==> config.mk <==
export PLATFORM = ihp-sg13g2
export DESIGN_NAME = regwb_queue
export DESIGN_NICKNAME = d
export VERILOG_FILES = /design/src/rtl/regwb_queue_pkg.sv /design/src/rtl/wb_fifo.sv /design/src/rtl/regwb_queue.sv
export SDC_FILE = /design/constraint.sdc
export NUM_CORES = 1
export LEC_CHECK = 0
export ABC_AREA = 1
export BUFFER_PORTS_ARGS = -buffer_cell sg13g2_buf_2
export CAP_MARGIN = 5
export CORE_MARGIN = 20
export CORE_UTILIZATION = 57
export DETAILED_ROUTE_END_ITERATION = 8
export PLACE_DENSITY = 0.81
export SKIP_CTS_REPAIR_TIMING = 1
export SLEW_MARGIN = 20
export SYNTH_ARGS = -nofsm -noshare
export SYNTH_HDL_FRONTEND = slang
export SYNTH_HIERARCHICAL = 1
export SYNTH_SLANG_ARGS = --single-unit
==> constraint.sdc <==
create_clock -name clk -period 1.6 [get_ports clk]
set_input_delay 0.08 -clock clk [delete_from_list [all_inputs] [get_ports clk]]
set_output_delay 0.08 -clock clk [all_outputs]
set_load 0.01 [all_outputs]
==> src/rtl/regwb_queue_pkg.sv <==
// Shared CPU definitions for the writeback path: register index map and queue entry layout.
package regwb_queue_pkg;

    localparam int IDX_W  = 5;
    localparam int DATA_W = 64;

    localparam logic [IDX_W-1:0] G0  = 5'd0;
    localparam logic [IDX_W-1:0] G1  = 5'd1;
    localparam logic [IDX_W-1:0] G2  = 5'd2;
    localparam logic [IDX_W-1:0] G3  = 5'd3;
    localparam logic [IDX_W-1:0] G4  = 5'd4;
    localparam logic [IDX_W-1:0] G5  = 5'd5;
    localparam logic [IDX_W-1:0] G6  = 5'd6;
    localparam logic [IDX_W-1:0] G7  = 5'd7;
    localparam logic [IDX_W-1:0] G8  = 5'd8;
    localparam logic [IDX_W-1:0] G9  = 5'd9;
    localparam logic [IDX_W-1:0] G10 = 5'd10;
    localparam logic [IDX_W-1:0] G11 = 5'd11;
    localparam logic [IDX_W-1:0] G12 = 5'd12;
    localparam logic [IDX_W-1:0] G13 = 5'd13;
    localparam logic [IDX_W-1:0] G14 = 5'd14;
    localparam logic [IDX_W-1:0] G15 = 5'd15;
    localparam logic [IDX_W-1:0] FP  = 5'd16;
    localparam logic [IDX_W-1:0] SP  = 5'd17;
    localparam int               NREGS = 18;

    typedef struct packed {
        logic [IDX_W-1:0]  idx;
        logic [DATA_W-1:0] data;
    } wb_entry_t;

endpackage

==> src/rtl/wb_fifo.sv <==
// In-order storage for pending register writes; exposes per-slot validity so the
// top can derive the pending-write bitmap.
module wb_fifo
    import regwb_queue_pkg::*;
#(
    parameter int DEPTH = 4
) (
    input  logic                     clk,
    input  logic                     reset,
    input  logic                     push,
    input  logic                     pop,
    input  logic                     flush,
    input  wb_entry_t                wr_entry,
    output wb_entry_t                head,
    output logic [$clog2(DEPTH):0]   count,
    output logic [DEPTH-1:0]         slot_valid,
    output logic [IDX_W-1:0]         slot_idx [DEPTH]
);

    localparam int PW = $clog2(DEPTH);

    logic [PW-1:0] wr_ptr;
    logic [PW-1:0] rd_ptr;
    wb_entry_t     mem [DEPTH];

    always_ff @(posedge clk or negedge reset) begin
        if (!reset) begin
            wr_ptr <= '0;
            rd_ptr <= '0;
            count  <= '0;
        end else if (flush) begin
            wr_ptr <= '0;
            rd_ptr <= '0;
            count  <= '0;
        end else begin
            if (push) wr_ptr <= wr_ptr + 1'b1;
            if (pop)  rd_ptr <= rd_ptr + 1'b1;
            case ({push, pop})
                2'b10:   count <= count + 1'b1;
                2'b01:   count <= count - 1'b1;
                default: ;
            endcase
        end
    end

    // Storage carries no reset; validity comes solely from the pointers and count.
    always_ff @(posedge clk) begin
        if (push && !flush) mem[wr_ptr] <= wr_entry;
    end

    assign head = mem[rd_ptr];

    always_comb begin
        for (int i = 0; i < DEPTH; i++) begin
            slot_valid[i] = {1'b0, PW'(PW'(i) - rd_ptr)} < count;
            slot_idx[i]   = mem[i].idx;
        end
    end

endmodule

==> src/rtl/regwb_queue.sv <==
// Writeback queue between execute and the register bank, with a pending-write
// bitmap for decode stalls and a sticky flag for out-of-range destinations.
module regwb_queue #(
    parameter int DEPTH = 4,
    parameter int NREGS = regwb_queue_pkg::NREGS
) (
    input  logic             clk,
    input  logic             reset,
    input  logic             wb_valid,
    output logic             wb_ready,
    input  logic [4:0]       wb_idx,
    input  logic [63:0]      wb_data,
    output logic             rf_we,
    input  logic             rf_ready,
    output logic [4:0]       rf_idx,
    output logic [63:0]      rf_data,
    input  logic             flush,
    output logic [NREGS-1:0] busy,
    output logic             bad_idx
);

    import regwb_queue_pkg::*;

    localparam int CW = $clog2(DEPTH) + 1;

    logic [CW-1:0]    count;
    logic [DEPTH-1:0] slot_valid;
    logic [IDX_W-1:0] slot_idx [DEPTH];
    wb_entry_t        head;
    wb_entry_t        wr_entry;
    logic             idx_ok;
    logic             handshake;
    logic             push;
    logic             pop;

    // Reset is folded in so the queue refuses results while held in reset.
    assign wb_ready  = reset && (count != CW'(DEPTH)) && !flush;
    assign idx_ok    = 32'(wb_idx) < NREGS;
    assign handshake = wb_valid && wb_ready;
    assign push      = handshake && idx_ok;
    assign rf_we     = (count != '0);
    assign pop       = rf_we && rf_ready;
    assign wr_entry  = '{idx: wb_idx, data: wb_data};

    wb_fifo #(.DEPTH(DEPTH)) u_fifo (
        .clk        (clk),
        .reset      (reset),
        .push       (push),
        .pop        (pop),
        .flush      (flush),
        .wr_entry   (wr_entry),
        .head       (head),
        .count      (count),
        .slot_valid (slot_valid),
        .slot_idx   (slot_idx)
    );

    assign rf_idx  = rf_we ? head.idx  : '0;
    assign rf_data = rf_we ? head.data : '0;

    always_ff @(posedge clk or negedge reset) begin
        if (!reset) begin
            bad_idx <= 1'b0;
        end else if (handshake && !idx_ok) begin
            bad_idx <= 1'b1;
        end
    end

    always_comb begin
        busy = '0;
        for (int r = 0; r < NREGS; r++) begin
            for (int i = 0; i < DEPTH; i++) begin
                if (slot_valid[i] && (slot_idx[i] == 5'(r))) busy[r] = 1'b1;
            end
        end
    end

endmodule

==> out/results.txt <==
IO buf count -> 163
Power Dens Cells -> 591.6 nW/um^2
fmax -> 621.6 MHz
register bit count reported by yosys -> 284
max_cap viols -> 0
CTS Buf Count -> 45
Total Wirelength -> 52,800 um
register area -> 13,920 sq um
Hold WC Path Type -> input port to flip-flop
Metal4 wire len -> 2213 um
GPL Wtd Cong -> 0.5427
Die ar. -> 65,240 sq um
vias in the first global route -> 12.46k
Synth area leader -> dfrbpq_1
CP startpoint kind -> flip-flop
area delta synth->final -> 21.54%
element type at the critical path end -> flip-flop
Worst EP arrival -> 1.79 ns
mux cell area share after synthesis -> 0
compound-gate portion of the synthesized area -> 0.1737
Tcrit/Tclk final -> 1.005
post-synthesis simple-gate area fraction -> 0.1936
Tmin final -> 1.609 ns
Mapped Cells -> 1,651
RR Endpoint -> u_fifo/rd_ptr[1]$_DFFE_PN0P_
Avg WL per Cell -> 23.70 um
first-pass GRT wire length -> 80,770 um
# Taps -> 0
Hold Crit Endpoint -> u_fifo/mem[0][20]$_DFFE_PP_
GRT overflow -> 0
CORE AREA -> 45,520 sq um
post-route design area -> 32,150 sq um
CTS tree -> done
WHS -> 0.02207 ns
syn_area_per_cell -> 16.02 sq um
peak supply drop -> 21.25 mV
sequential area share after synthesis -> 0.5260
wire length on Metal3 -> 22,010 um
number of setup violations in the final report -> 1
hold path start -> wb_data[20]
vias per cell -> 5.642
Area contributors post-synth -> dfrbpq_1 53%, o21ai_1 14%, nand2_1 8.9%
Clock transition at path regs -> 0.02 ns
max-fanout violation count -> 0
Critical Setup Path Class -> flip-flop to flip-flop
hpwl dp -> 40,150 um
Slew Viols, Final -> 0
Final Skew -> 0.009390 ns
remaining antenna violation count after routing -> 0
setup tns final -> -0.008657 ns
number of hold violations in the final report -> 0
main combinational cell family by area after synthesis -> simple AND/OR/NAND/NOR gates
largest net degree at the start of global routing -> 9
top_reg_cell synth -> dfrbpq_1
worst slew pin tran -> 0.2375 ns
clk buf depth -> 3
Post-Place Cells -> 2,141
std cell rows -> 56
layout cell share with drive strength beyond 1 -> 0.1728
Yosys Warn Count -> 4
FF-to-FF path depth -> 17
CP Cell Sequence -> buf_1 -> buf_1 -> buf_1 -> buf_1 -> buf_1 -> buf_1 -> buf_1 -> buf_1 -> buf_1 -> buf_1 -> buf_1 -> buf_1 -> buf_1 -> buf_1 -> nand2_1 -> o21ai_1 -> a21oi_1
CTS root buf -> buf_8
Synth cell types -> 25
R2R Path Start -> u_fifo/rd_ptr[0]$_DFFE_PN0P_
library cell with the highest instance count after synthesis -> o21ai_1
iteration count of the initial detailed-routing pass -> 5
Initial Util -> 0.5811
Max Fanout on Critical Path -> 6
leakage -> 1041 nW
RSZ-0062 raised after global routing -> yes
total track usage -> 0.1024
Skew-Pair Late Insertion Delay -> 0.31 ns
Metal2 WL -> 28,530 um
DRC errors left -> 0
XOR/XNOR Fraction of Synth Area -> 0.001646
DR vias -> 12.57k
Netlist Area Pre-Place -> 26,450 sq um
most instantiated cells after synthesis -> 419 x o21ai_1, 323 x nand2_1, 284 x dfrbpq_1, 89 x inv_1, 84 x nor2_1
Pwr Total -> 19.02 mW
drt initial violations -> 795
outcome -> finished, violations left
boundary pin count -> 164
failing checks -> negative setup slack
ANT cells -> 0
CP Data Required Time -> 1.78 ns
htree depth -> 3
Post-DP Area -> 29,220 sq um
critical path launch point -> u_fifo/rd_ptr[0]$_DFFE_PN0P_
Nets -> 2,299
clk sinks -> 284
r2r setup slk -> -0.009 ns
Multi-input gate area -> 9928 sq um
CP max stage delay -> 0.24 ns
Die Ht -> 255.4 um
die width -> 255.4 um
Setup WS post-layout -> -0.008657 ns
WHS Path Cells -> 3
Most common cell on crit path -> buf_1
final instance count without filler cells -> 2,228
initial antenna violation count -> 0
Max-slew headroom -> 0.9053
CP max stage cell -> dfrbpq_2
Synth top area share -> 0.5260
fill count -> 2,150
## power breakdown
part	internal (mW)	switching, mW
sequential	10.4	0.236
combinational	1.09	1.20
clock	4.04	2.07
total	15.5	3.51
## cell families (layout without fill, tap and decap cells)
| group | count (synthesis) | count (layout) |
|---|---|---|
| AOI/OAI and AO/OA | 492 | 492 |
| DFF | 284 | 284 |
| buffers and inverters | 233 | 535 |
| xor gates and xnor gates | 3 | 3 |
| other | 1 | 276 |
| and+or+nand+nor | 638 | 638 |
## stage by stage
step	utilization	setup WS (ns)
2_1_floorplan	-	0.3152
3_5_place_dp	0.6419	0.01510
4_1_cts	0.6866	-0.3213
6_report	0.7063	-0.008657
3_3_place_gp	0.6415	0.07010
5_1_grt	0.7063	-0.1427
## state kept, by name, summed over array words and instances, names as in the netlist
name           count
u_fifo/mem       276
u_fifo/count       3
u_fifo/rd_ptr      2
u_fifo/wr_ptr      2
bad_idx            1
## routing by layer
metal   up-vias  part of all wire  global-route usage
Metal1     6545                 -                   -
Metal2     5664              0.54              0.2625
Metal5        -           0.00066                   0
Metal4        5             0.042            0.003205
Metal3      357              0.42              0.1556
## cell usage in the layout, fill, tap and decap left out, types with 2 or more instances in the layout
cell type / instances
a21oi_1: 2
a22oi_1: 69
buf_1: 124
buf_16: 40
buf_2: 218
buf_4: 25
buf_8: 25
dfrbpq_1: 280
dfrbpq_2: 4
dlygate4sd3_1: 4
inv_1: 86
inv_2: 6
inv_4: 7
nand2_1: 318
nand2_2: 13
nand2b_1: 79
nand3_1: 21
nor2_1: 70
nor2_2: 21
nor2b_1: 73
nor2b_2: 11
nor3_1: 18
nor3_2: 14
o21ai_1: 419
tiehi: 276
xnor2_1: 3
## worst max-delay path by stage
stage | to | slack, ns | depth (start not counted)
floorplan | u_fifo/mem[1][0]$_DFFE_PP_ | 0.32 | 12
global placement | rf_data[59] | 0.07 | 9
detailed placement | u_fifo/mem[3][0]$_DFFE_PP_ | 0.02 | 12
CTS | rf_data[51] | -0.32 | 9
global route | u_fifo/rd_ptr[1]$_DFFE_PN0P_ | -0.14 | 17
finish | u_fifo/rd_ptr[1]$_DFFE_PN0P_ | -0.009 | 17
## final cells by class
type                    count  share of cell area
flip-flops and latches    284              0.4330
repair buffers            387              0.1146
clock buffers              49             0.06304
clock inverters             1           0.0003386
multi-input cells        1133              0.3088
tie cells                 276             0.06231
inverters                  98             0.01795
## worst max-delay path: cells and delay by family (launching register included)
family | cells | cell delay, ns
compound gates | 2 | 0.17
buf+inv | 14 | 0.98
flops | 1 | 0.24
simple gates | 1 | 0.09
Note: power is estimated with default switching activity, not from simulation.
